File: src/rtl/ram_pkg.sv
// Shared types and default sizes for the RAM burst master.
package ram_pkg;

  localparam int AW_DEF    = 6;
  localparam int DW_DEF    = 8;
  localparam int LW_DEF    = 3;
  localparam int MAX_BURST = 1 << LW_DEF;

  typedef enum logic [1:0] {
    IDLE     = 2'd0,
    WR       = 2'd1,
    RD_ISSUE = 2'd2,
    RD_DATA  = 2'd3
  } state_t;

endpackage

File: src/rtl/ram_burst_master_if.sv
// Request, write-beat, read-beat and RAM-port signals of the burst master.
interface ram_burst_master_if
  import ram_pkg::*;
#(
  parameter int AW = AW_DEF,
  parameter int DW = DW_DEF,
  parameter int LW = LW_DEF
) ();

  logic          req_valid;
  logic          req_ready;
  logic          req_wnr;
  logic [AW-1:0] req_addr;
  logic [LW-1:0] req_len;
  logic [DW-1:0] wr_data;
  logic          wr_valid;
  logic          wr_ready;
  logic [DW-1:0] rd_data;
  logic          rd_valid;
  logic          rd_ready;
  logic          busy;
  logic [AW-1:0] ram_addr;
  logic [DW-1:0] ram_data;
  logic          ram_wnr;
  logic [DW-1:0] ram_q;

  // master: the burst engine itself; slave: requester plus RAM around it
  modport master (
    input  req_valid, req_wnr, req_addr, req_len, wr_data, wr_valid, rd_ready, ram_q,
    output req_ready, wr_ready, rd_data, rd_valid, busy, ram_addr, ram_data, ram_wnr
  );

  modport slave (
    output req_valid, req_wnr, req_addr, req_len, wr_data, wr_valid, rd_ready, ram_q,
    input  req_ready, wr_ready, rd_data, rd_valid, busy, ram_addr, ram_data, ram_wnr
  );

endinterface

File: src/rtl/burst_addr_gen.sv
// Burst address / beat counter: loaded at request accept, stepped once per beat.
module burst_addr_gen #(
  parameter int AW = 6,
  parameter int LW = 3
) (
  input  logic          clk,
  input  logic          rst_n,
  input  logic          load,
  input  logic [AW-1:0] load_addr,
  input  logic [LW-1:0] load_len,
  input  logic          advance,
  output logic [AW-1:0] cur_addr,
  output logic [AW-1:0] next_addr,
  output logic          last
);

  logic [LW-1:0] beats_left;

  // Natural AW-bit wrap gives the modulo-2^AW address walk
  assign next_addr = cur_addr + AW'(1);
  assign last      = (beats_left == '0);

  always_ff @(posedge clk or negedge rst_n) begin
    if (!rst_n) begin
      cur_addr   <= '0;
      beats_left <= '0;
    end else if (load) begin
      cur_addr   <= load_addr;
      beats_left <= load_len;
    end else if (advance) begin
      cur_addr   <= next_addr;
      beats_left <= beats_left - LW'(1);
    end
  end

endmodule

File: src/rtl/ram_burst_master.sv
// Burst master: turns single read/write burst requests into beats on a 1-cycle-latency RAM.
module ram_burst_master
  import ram_pkg::*;
#(
  parameter int AW = AW_DEF,
  parameter int DW = DW_DEF,
  parameter int LW = LW_DEF
) (
  input logic               clk,
  input logic               rst_n,
  ram_burst_master_if.master bus
);

  state_t        state;
  logic          load;
  logic          advance;
  logic          last;
  logic [AW-1:0] cur_addr;
  logic [AW-1:0] next_addr;
  logic          rd_step;

  assign load    = (state == IDLE) && bus.req_valid;
  assign rd_step = (state == RD_DATA) && bus.rd_ready && !last;
  assign advance = ((state == WR) && bus.wr_valid) || rd_step;

  burst_addr_gen #(.AW(AW), .LW(LW)) u_addr_gen (
    .clk       (clk),
    .rst_n     (rst_n),
    .load      (load),
    .load_addr (bus.req_addr),
    .load_len  (bus.req_len),
    .advance   (advance),
    .cur_addr  (cur_addr),
    .next_addr (next_addr),
    .last      (last)
  );

  always_ff @(posedge clk or negedge rst_n) begin
    if (!rst_n) begin
      state <= IDLE;
    end else begin
      case (state)
        IDLE:     if (bus.req_valid) state <= bus.req_wnr ? WR : RD_ISSUE;
        WR:       if (bus.wr_valid && last) state <= IDLE;
        RD_ISSUE: state <= RD_DATA;
        RD_DATA:  if (bus.rd_ready && last) state <= IDLE;
        default:  state <= IDLE;
      endcase
    end
  end

  assign bus.req_ready = (state == IDLE);
  assign bus.busy      = (state != IDLE);
  assign bus.wr_ready  = (state == WR);
  assign bus.rd_valid  = (state == RD_DATA);
  assign bus.rd_data   = bus.ram_q;
  assign bus.ram_data  = bus.wr_data;
  assign bus.ram_wnr   = (state == WR) && bus.wr_valid;
  // Presenting the next address while a read beat is consumed keeps 1 beat/cycle;
  // re-registering the same address on a stall keeps ram_q (and rd_data) stable.
  assign bus.ram_addr  = rd_step ? next_addr : cur_addr;

endmodule

File: src/flat_wrapper.sv
// flat-port wrapper written by rule: the top's interface ports become plain ports
module ram_burst_master_flat import ram_pkg::*;
#(
  parameter int AW = AW_DEF,
  parameter int DW = DW_DEF,
  parameter int LW = LW_DEF
)
  (clk, rst_n, bus_req_valid, bus_req_wnr, bus_req_addr, bus_req_len, bus_wr_data, bus_wr_valid, bus_rd_ready, bus_ram_q, bus_req_ready, bus_wr_ready, bus_rd_data, bus_rd_valid, bus_busy, bus_ram_addr, bus_ram_data, bus_ram_wnr);
  ram_burst_master_if #(.AW(AW), .DW(DW), .LW(LW)) bus_i ();
  input logic clk;
  input logic rst_n;
  input wire logic [$bits(bus_i.req_valid)-1:0] bus_req_valid;
  input wire logic [$bits(bus_i.req_wnr)-1:0] bus_req_wnr;
  input wire logic [$bits(bus_i.req_addr)-1:0] bus_req_addr;
  input wire logic [$bits(bus_i.req_len)-1:0] bus_req_len;
  input wire logic [$bits(bus_i.wr_data)-1:0] bus_wr_data;
  input wire logic [$bits(bus_i.wr_valid)-1:0] bus_wr_valid;
  input wire logic [$bits(bus_i.rd_ready)-1:0] bus_rd_ready;
  input wire logic [$bits(bus_i.ram_q)-1:0] bus_ram_q;
  output wire logic [$bits(bus_i.req_ready)-1:0] bus_req_ready;
  output wire logic [$bits(bus_i.wr_ready)-1:0] bus_wr_ready;
  output wire logic [$bits(bus_i.rd_data)-1:0] bus_rd_data;
  output wire logic [$bits(bus_i.rd_valid)-1:0] bus_rd_valid;
  output wire logic [$bits(bus_i.busy)-1:0] bus_busy;
  output wire logic [$bits(bus_i.ram_addr)-1:0] bus_ram_addr;
  output wire logic [$bits(bus_i.ram_data)-1:0] bus_ram_data;
  output wire logic [$bits(bus_i.ram_wnr)-1:0] bus_ram_wnr;
  assign bus_i.req_valid = bus_req_valid;
  assign bus_i.req_wnr = bus_req_wnr;
  assign bus_i.req_addr = bus_req_addr;
  assign bus_i.req_len = bus_req_len;
  assign bus_i.wr_data = bus_wr_data;
  assign bus_i.wr_valid = bus_wr_valid;
  assign bus_i.rd_ready = bus_rd_ready;
  assign bus_i.ram_q = bus_ram_q;
  assign bus_req_ready = bus_i.req_ready;
  assign bus_wr_ready = bus_i.wr_ready;
  assign bus_rd_data = bus_i.rd_data;
  assign bus_rd_valid = bus_i.rd_valid;
  assign bus_busy = bus_i.busy;
  assign bus_ram_addr = bus_i.ram_addr;
  assign bus_ram_data = bus_i.ram_data;
  assign bus_ram_wnr = bus_i.ram_wnr;
  ram_burst_master #(.AW(AW), .DW(DW), .LW(LW)) u_core (.clk(clk), .rst_n(rst_n), .bus(bus_i));
endmodule
File: config.mk
export PLATFORM = asap7
export DESIGN_NAME = ram_burst_master_flat
export DESIGN_NICKNAME = d
export VERILOG_FILES = /design/src/rtl/ram_pkg.sv /design/src/rtl/ram_burst_master_if.sv /design/src/rtl/burst_addr_gen.sv /design/src/rtl/ram_burst_master.sv /design/src/flat_wrapper.sv
export SDC_FILE = /design/constraint.sdc
export NUM_CORES = 1
export LEC_CHECK = 0
export ABC_AREA = 1
export BUFFER_PORTS_ARGS = -buffer_cell BUFx2_ASAP7_75t_R
export CAP_MARGIN = 20
export CORE_UTILIZATION = 40
export CORNER = BC
export DETAILED_ROUTE_END_ITERATION = 7
export PLACE_DENSITY = 0.73
export SYNTH_ARGS = -nofsm -noshare
export SYNTH_HDL_FRONTEND = slang
export SYNTH_SLANG_ARGS = --single-unit
File: constraint.sdc
# times in ps, capacitances in fF
create_clock -name clk -period 185 [get_ports clk]
set_input_delay 37 -clock clk [delete_from_list [all_inputs] [get_ports clk]]
set_output_delay 37 -clock clk [all_outputs]
set_load 2 [all_outputs]
== Word level (Yosys, flattened, before mapping) ==
Cells that the tools add are included.

* $add $sub $neg: 2
* Equality and inequality tests: 6
* Mux-type cells: 10
* Reduce and logical (&&, ||, !) cells: 13

{| class="wikitable"
|+ Operators with widths
! cell !! count
|-
| 6-bit two-way mux || 3
|-
| 2-bit two-way mux || 4
|-
| 2-bit one-hot mux with 4 select lines || 1
|-
| 6-bit by 1-bit adder with 6-bit output, second input constant || 1
|-
| 1-bit logical AND || 6
|-
| 3-bit two-way mux || 2
|-
| 2-bit equality test, second input constant || 2
|-
| 2-bit by 1-bit inequality test with 1-bit output, second input constant || 2
|-
| 2-bit nonzero test || 2
|-
| 3-bit logical NOT || 1
|-
| 3-bit AND reduction || 1
|-
| 3-bit by 1-bit subtractor with 3-bit output, second input constant || 1
|-
| 2-bit by 1-bit equality test with 1-bit output, second input constant || 1
|-
| 2-bit logical NOT || 1
|-
| 2-bit inequality test, second input constant || 1
|-
| 1-bit logical NOT || 1
|-
| 1-bit logical OR || 1
|}

* Bits in registers: 11
* Bits of input ports: 31
* Output and inout port bits: 27
* Word-level logic and storage cells: 34

== Logic depth before layout (Yosys ltp) ==
Gate-level depths: netlist of the first run.

* Depth after elaboration: 6
* Gate-level depth with buffers: 8
* Mapped depth without buffers: 7

== By module ==
Synthesis of the first run repeated with hierarchy kept, for this count alone.

* Cells, all modules: 124
* Area, all modules: 14.842 um^2

{| class="wikitable"
|+ Modules (own cells, without submodules)
! module !! times used !! cells each !! area an instance (um^2) !! sequential area each (um^2)
|-
| burst_addr_gen || 1 || 59 || 8.558 || 3.412
|-
| ram_burst_master || 1 || 65 || 6.284 || 0.758
|}

== Worst setup path before layout of the first run ==
Ideal clock, no wire load.

* Path kind: register to output
* Start point: reg u_core.u_addr_gen.beats_left[0]
* End point: out bus_ram_addr[1]
* Data arrival time: 159.3 ps
* Setup slack: -11.3 ps
* Cell stages (with the launch flop): 8
* Cells stage by stage: DFFASRHQNx1 NAND2x1 NOR2x1 INVx1 NAND2x2 INVx1 NOR2x1 AO21x1

* Cells in the longest elaborated chain, start to end: 4

{| class="wikitable"
|+ RTL lines
! element !! line !! RTL
|-
| start: declaration || burst_addr_gen.sv:17 || <nowiki>logic [LW-1:0] beats_left;</nowiki>
|-
| start signal: assignment || burst_addr_gen.sv:29 || <nowiki>beats_left <= load_len;</nowiki>
|-
| start signal: assignment || burst_addr_gen.sv:32 || <nowiki>beats_left <= beats_left - LW'(1);</nowiki>
|-
| 3-bit logical NOT || burst_addr_gen.sv:21 || <nowiki>assign last = (beats_left == '0);</nowiki>
|-
| 1-bit logical NOT || ram_burst_master.sv:23 || <nowiki>assign rd_step = (state == RD_DATA) && bus.rd_ready && !last;</nowiki>
|-
| 1-bit logical AND || ram_burst_master.sv:23 ||
|-
| 6-bit two-way mux || ram_burst_master.sv:61 || <nowiki>assign bus.ram_addr = rd_step ? next_addr : cur_addr;</nowiki>
|-
| end: declaration || flat_wrapper.sv:25 || <nowiki>output wire logic [$bits(bus_i.ram_addr)-1:0] bus_ram_addr;</nowiki>
|}

Every way passes these cells.

== Worst setup path in the final report of the first run ==
* Start point: reg u_core.u_addr_gen.beats_left[0]
* End point: out bus_ram_addr[2]

Same word-level chain as after synthesis.

==> results.txt, run 1 <==
Fmax achieved: 4.52 GHz
Tightest Hold Check Type: in -> async
DR vias/cell: 5.43
top cell type by total area after synthesis: DFFASRHQNx1
final hold violation count: 0
P per Cell Area: 53,900 nW/um^2
number of antenna diodes: 0
area of the multi-input gates: 8.59 um^2
CTS Root Cell: BUFx2
first-pass GRT wire length: 521 um
Hold Slack: 6.78 ps
FF-to-FF Start: u_core.u_addr_gen.beats_left[1]$_DFFE_PN0P_
setup violators final: 6
Synth warnings: 1
DP Wirelength: 260 um
top-area cell type share of the netlist area: 28.3%
worst-margin pin slew: 36.6 ps
Placement Setup Slack: -7.89 ps
top post-synthesis cells by count: AO21x1, BUFx2, INVx1
share of cells above drive strength 1: 45.8%
crit share post-route: 120%
Final min period: 221 ps
DR pass1 iterations: 2
Final Cell Area: 19.6 um^2
core area: 35.6 um^2
Seq/Total Area, Yosys: 28.3%
failing checks: setup timing
Arr. time, crit path: 184 ps
Async S/R FF share, synth: 100%
final worst slack: -36.3 ps
Setup crit start kind: flop
Register Area: 4.17 um^2
Final Util: 54.9%
Peak supply drop: 0.0108 V
M3 WL post-DR: 154 um
XOR/XNOR share of the synthesized area: 5.45%
die area: 65.0 um^2
Synth Register Bits: 11
post-synthesis adder-cell area fraction: 0%
worst path required time: 148 ps
Post-Syn Area: 14.7 um^2
IO Port Bufs: 25
# H-tree levels: 1
max-slew violation count: 0
Area contributors post-synth: DFFASRHQNx1, AO21x1, BUFx2
Total Nets Final: 200
Num CTS Buffers: 3
starting density of the core: 41.3%
post-synthesis simple-gate area fraction: 27.0%
Post-synth top flop: DFFASRHQNx1
via count: 1,151
synth unique cells: 22
DRC: 0
crit-path max FO: 8
average wire per standard cell: 1.50 um
max-capacitance violation count: 0
Syn Inst Count: 126
GPL Wtd Cong: 0.475
crit path from: u_core.u_addr_gen.beats_left[0]$_DFFE_PN0P_
worst setup path category: reg -> out
compound-cell area share of the yosys netlist: 23.5%
fin cells: 212
dpl cells: 200
CTS tree: built
status: finished, violations left
area of placed instances: 17.9 um^2
normalized max-slew margin: 88.6%
CP endpoint kind: output port
CTS clk-pin slew, worst paths: 15 ps
row count: 22
Ports: 58
GRT Total Usage: 6.27%
setup TNS: -198 ps
clock skew after layout: 1.53 ps
largest family of logic cells by synthesized area: simple AND/OR/NAND/NOR gates
Pleak: 11.3 nW
die width: 8.06 um
worst-skew pair later-pin latency: 29 ps
Mean Syn Cell Area: 0.117 um^2
hold buffers post-CTS: 0
global route overflow: 0
M2 WL: 102 um
largest net degree at the start of global routing: 12
drt total wl: 317 um
# clock sinks: 11
Longest Clk Path Bufs: 2
vias in the first global route: 1,187
DRT antenna net count: 0
M4 routed WL: 38 um
Iter 0 DRT Violations: 7
most common cell in the synthesized netlist: AO21x1
total power: 1.05 mW
Chip Height: 8.06 um
RSZ-0062 raised after global routing: true
Layout area overhead: 32.9%
Fill cells: 196
==> final cells by class <==
| class | instances | area share (%) |
|---|---|---|
| sequential | 11 | 21.3 |
| clock buffer | 4 | 1.49 |
| tap | 44 | 6.56 |
| inverter | 15 | 3.95 |
| tie | 11 | 2.46 |
| timing repair buffer | 46 | 20.3 |
| multi-input combinational | 81 | 43.9 |
==> cells in the final DEF, fill, tap and decap left out, drive strengths merged <==
master,netlist,routed
BUF,19,50
AO21,20,20
NOR2,15,15
INV,15,15
DFFASRHQN,11,11
TIEHI,1,11
NAND2,9,10
OAI21,8,8
AND3,7,7
AND2,7,7
XOR2,5,5
AOI21,4,4
OR2,2,2
AOI22,2,2
NAND3,1,1
==> final timing paths <==
path / endpoint / slack, ps / cells past startpoint
max: bus_ram_addr[2] / -36 / 8
max in group asynchronous: u_core.u_addr_gen.cur_addr[3]$_DFFE_PN0P_ / 168 / 1
max reg2reg: u_core.u_addr_gen.cur_addr[3]$_DFFE_PN0P_ / 0.3 / 8
min reg2reg: u_core.u_addr_gen.cur_addr[5]$_DFFE_PN0P_ / 59 / 2
min: u_core.u_addr_gen.beats_left[2]$_DFFE_PN0P_ / 7 / 1
min in group clk: u_core.u_addr_gen.cur_addr[3]$_DFFE_PN0P_ / 21 / 3
==> where the power goes <==
group          switching (mW)  total, mW  internal, mW
Sequential             0.0372      0.194         0.157
Combinational           0.382      0.801         0.419
Clock                  0.0298     0.0585        0.0287
==> timing repair <==
action / in CTS / in global routing
setup endpoints to repair: 17 / 14
cloned: 1 / 0
setup buffers: 3 / 4
hold endpoints to repair: 0 / 0
pin swaps: 5 / 5
resized for setup: 14 / 8
==> flip-flops by register name (all words and copies together), names as in the netlist <==
register,cells
u_core.state,2
u_core.u_addr_gen.beats_left,3
u_core.u_addr_gen.cur_addr,6
==> routing by layer <==
layer  up-vias  share of wire (%)  global-route usage [%]
M1         460                  -                       -
M2         589                 32                    11.6
M3          56                 49                    12.5
M4          38                 12                    3.40
M5           8                6.6                    3.04
M6           0               0.32                   0.598
M7           -                  0                       0
==> kinds of logic after synthesis <==
group,after synthesis
and+or+nand+nor,41
AOI/OAI and AO/OA,34
buffers and inverters,34
DFF,11
xor gates and xnor gates,5
other,1
==> worst max-delay path, cell delays in order, from the launching register on <==
cell and delay [ps]:
DFFASRHQNx1 46, NAND2x1 12, NOR2x1 15, INVx2 8, NAND2x2 18, BUFx3 17, NOR2x1 6, AO21x1 16
BUFx3 14
Power figures use the tool's default switching activity.
==> run 2, diff against run 1 <==
Settings changed: ABC_AREA 1 to unset.
==> results.txt, run 2 <==
status: finished, violations left
failing checks: setup timing
Total Nets Final: 190 (-5.0%)
area of placed instances: 17.8 um^2 (-0.73%)
Seq/Total Area, Yosys: 28.7% (+0.40 points)
fin cells: 202 (-4.7%)
worst-margin pin slew: 38.6 ps (+1.94 ps)
CTS clk-pin slew, worst paths: 16 ps (about the same)
die width: 8.02 um (-0.52%)
Reg2Reg Depth: 7 (-1)
share of cells above drive strength 1: 52.5% (+6.7 points)
Area contributors post-synth: DFFASRHQNx1, BUFx2, AO21x1
final hold violation count: 0 (unchanged)
worst setup path category: reg -> out
top sig layer: M6
post-synthesis adder-cell area fraction: 0% (unchanged)
top post-synthesis cells by count: BUFx2, DFFASRHQNx1, AO21x1
worst path required time: 148 ps (about the same)
DRC: 0 (unchanged)
Layout area overhead: 31.9%
reg-to-reg endpoint: u_core.u_addr_gen.cur_addr[2]$_DFFE_PN0P_
Max stage delay on crit path: 44 ps (-2 ps)
Post-Syn Area: 14.5 um^2 (-1.4%)
top cell type by total area after synthesis: DFFASRHQNx1
vias in the first global route: 1,199 (+1.0%)
compound-cell area share of the yosys netlist: 23.9% (+0.43 points)
Final Cell Area: 19.1 um^2 (-2.2%)
starting density of the core: 40.7% (-0.57 points)
RSZ-0062 raised after global routing: true
CP Cell Sequence: AND3x2 > OR4x1 > BUFx3 > NOR2x1 > XNOR2x2 > BUFx3
Hold Slack: 6.02 ps (-0.765 ps)
worst-skew pair later-pin latency: 30 ps (about the same)
DR pass1 iterations: 2 (unchanged)
clock skew after layout: 1.48 ps (-0.0516 ps)
Synth warnings: 1 (unchanged)
most frequent cells in the layout: BUFx3, BUFx2, DFFASRHQNx1, TIEHIx1, AO21x1
CP max stage cell: DFFASRHQNx1
final worst slack: -43.1 ps (-6.73 ps)
DP Wirelength: 244 um (-6.1%)
crit-path max FO: 4 (-4)
Num CTS Buffers: 3 (unchanged)
GPL Wtd Cong: 0.474 (-0.32%)
synth unique cells: 33 (+50%)
core area: 35.6 um^2 (unchanged)
Mean Syn Cell Area: 0.126 um^2 (+8.0%)
crit share post-route: 123% (+3.6 points)
Longest Clk Path Bufs: 2 (unchanged)
Async S/R FF share, synth: 100% (unchanged)
Arr. time, crit path: 191 ps (+7 ps)
Post-synth top flop: DFFASRHQNx1
average wire per standard cell: 1.57 um (+5.0%)
Final Util: 53.7% (-1.2 points)
CTS tree: built
M2 WL: 98 um (-3.9%)
most used cell, CP: BUFx3
post-synthesis simple-gate area fraction: 26.0% (-0.93 points)
Pleak: 11.5 nW (+1.6%)
Worst R2R Setup Slack: 2 ps (+2 ps)
Setup crit start kind: flop
most common cell in the synthesized netlist: BUFx2
CTS Root Cell: BUFx2
max-capacitance violation count: 0 (unchanged)
largest net degree at the start of global routing: 12 (unchanged)
Tightest Hold Check Type: in -> async
first-pass GRT wire length: 521 um (unchanged)
# clock sinks: 11 (unchanged)
register with the most flip-flops: u_core.u_addr_gen.cur_addr
via count: 1,214 (+5.5%)
Synth Register Bits: 11 (unchanged)
largest family of logic cells by synthesized area: simple AND/OR/NAND/NOR gates
drt total wl: 317 um (unchanged)
global route overflow: 0 (unchanged)
DRT antenna net count: 0 (unchanged)
IO Port Bufs: 25 (unchanged)
number of antenna diodes: 0 (unchanged)
commonest non-fill, non-tap cell in the layout: BUFx3
M4 routed WL: 33 um (-13%)
Iter 0 DRT Violations: 13 (+6)
XOR/XNOR share of the synthesized area: 5.53% (+0.077 points)
Final min period: 228 ps (+6.73 ps)
FF-to-FF Start: u_core.state[0]$_DFFE_PN0P_
setup violators final: 7 (+1)
die area: 64.4 um^2 (-1.0%)
Syn Inst Count: 115 (-8.7%)
CP endpoint kind: output port
dpl cells: 191 (-4.5%)
Fmax achieved: 4.38 GHz (-3.0%)
largest registers: u_core.u_addr_gen.cur_addr: 6 flops, u_core.u_addr_gen.beats_left: 3 flops, u_core.state: 2 flops
M3 WL post-DR: 157 um (+1.9%)
Placement Setup Slack: -8.97 ps (-1.08 ps)
DR vias/cell: 6.01 (+11%)
P per Cell Area: 43,300 nW/um^2 (-20%)
# H-tree levels: 1 (unchanged)
max reg flops: 6 (unchanged)
max-slew violation count: 0 (unchanged)
top-area cell type share of the netlist area: 28.7% (+0.40 points)
GRT Total Usage: 6.30% (+0.027 points)
Chip Height: 8.02 um (-0.52%)
normalized max-slew margin: 87.9% (-0.61 points)
row count: 22 (unchanged)
Ports: 58 (unchanged)
hold buffers post-CTS: 0 (unchanged)
Peak supply drop: 0.0105 V (-3.0%)
-- run 2: changes by cell type after synthesis, sizes merged, moves of 5 or more --
| cell | delta |
|---|---|
| NOR2 | -5 |
| OAI21 | -5 |
| INV | -7 |
| OR3 | +5 |
| NAND2 | -8 |
| AO21 | -9 |
-- run 2: layout make-up --
type,instances,area (um^2)
fill,193,16.5
timing repair buffer,50,4.30
multi-input combinational,74,8.22
clock buffer,4,0.292
tie,11,0.481
inverter,8,0.379
sequential,11,4.17
tap,44,1.28
-- run 2: how the worst max path moves through the flow --
stage                                                           start               to  slack (ps)  cells after the start
after floorplan           u_core.u_addr_gen.beats_left[1]$_DFFE_PN0P_  bus_ram_addr[2]         -22                      4
after global placement    u_core.u_addr_gen.beats_left[0]$_DFFE_PN0P_  bus_ram_addr[3]          -8                      6
after detailed placement  u_core.u_addr_gen.beats_left[0]$_DFFE_PN0P_  bus_ram_addr[3]          -9                      6
after CTS                 u_core.u_addr_gen.beats_left[0]$_DFFE_PN0P_  bus_ram_addr[3]         -44                      6
after global routing      u_core.u_addr_gen.beats_left[0]$_DFFE_PN0P_  bus_ram_addr[3]         -49                      6
final                     u_core.u_addr_gen.beats_left[0]$_DFFE_PN0P_  bus_ram_addr[3]         -43                      6
-- run 2: power breakdown --
part | internal (mW) | switching (mW) | total (mW)
registers | 0.149 | 0.0286 | 0.178
logic | 0.323 | 0.268 | 0.591
clock network | 0.0287 | 0.0318 | 0.0605
total | 0.501 | 0.328 | 0.829
-- run 2: worst max-delay path, delay by kind of cell (launching register included) --
family / cells / cell delay [ps]
AND/OR/NAND/NOR: 3 / 60
buffers and inverters: 2 / 32
flip-flops: 1 / 44
XOR/XNOR: 1 / 25
-- run 2: kinds of logic after synthesis --
kind of cell	count (synthesis)
and+or+nand+nor	37
AOI/OAI and AO/OA	31
buffers and inverters	30
DFF	11
xor gates and xnor gates	5
other	1
-- run 2: through the flow --
stage | total power [mW] | TNS [ps]
6_report | 0.829 | -225
5_1_grt | 0.858 | -262
4_1_cts | 0.818 | -226
3_5_place_dp | 0.707 | -26.0
3_3_place_gp | 0.699 | -22.2
2_1_floorplan | 0.597 | -64.9
-- run 2: per-layer routing --
layer / vias up / track usage, %
M1: 451 / -
M2: 639 / 11.5
M3: 75 / 12.9
M4: 31 / 2.64
M5: 18 / 3.24
M6: 0 / 1.11
M7: - / 0
-- run 2: timing repair --
item                                    in CTS  in global routing
setup buffers                                7                  0
gates cloned                                 0                  1
resized for setup                           10                  6
endpoints found under the setup margin       8                 15
pin swaps                                    5                  3
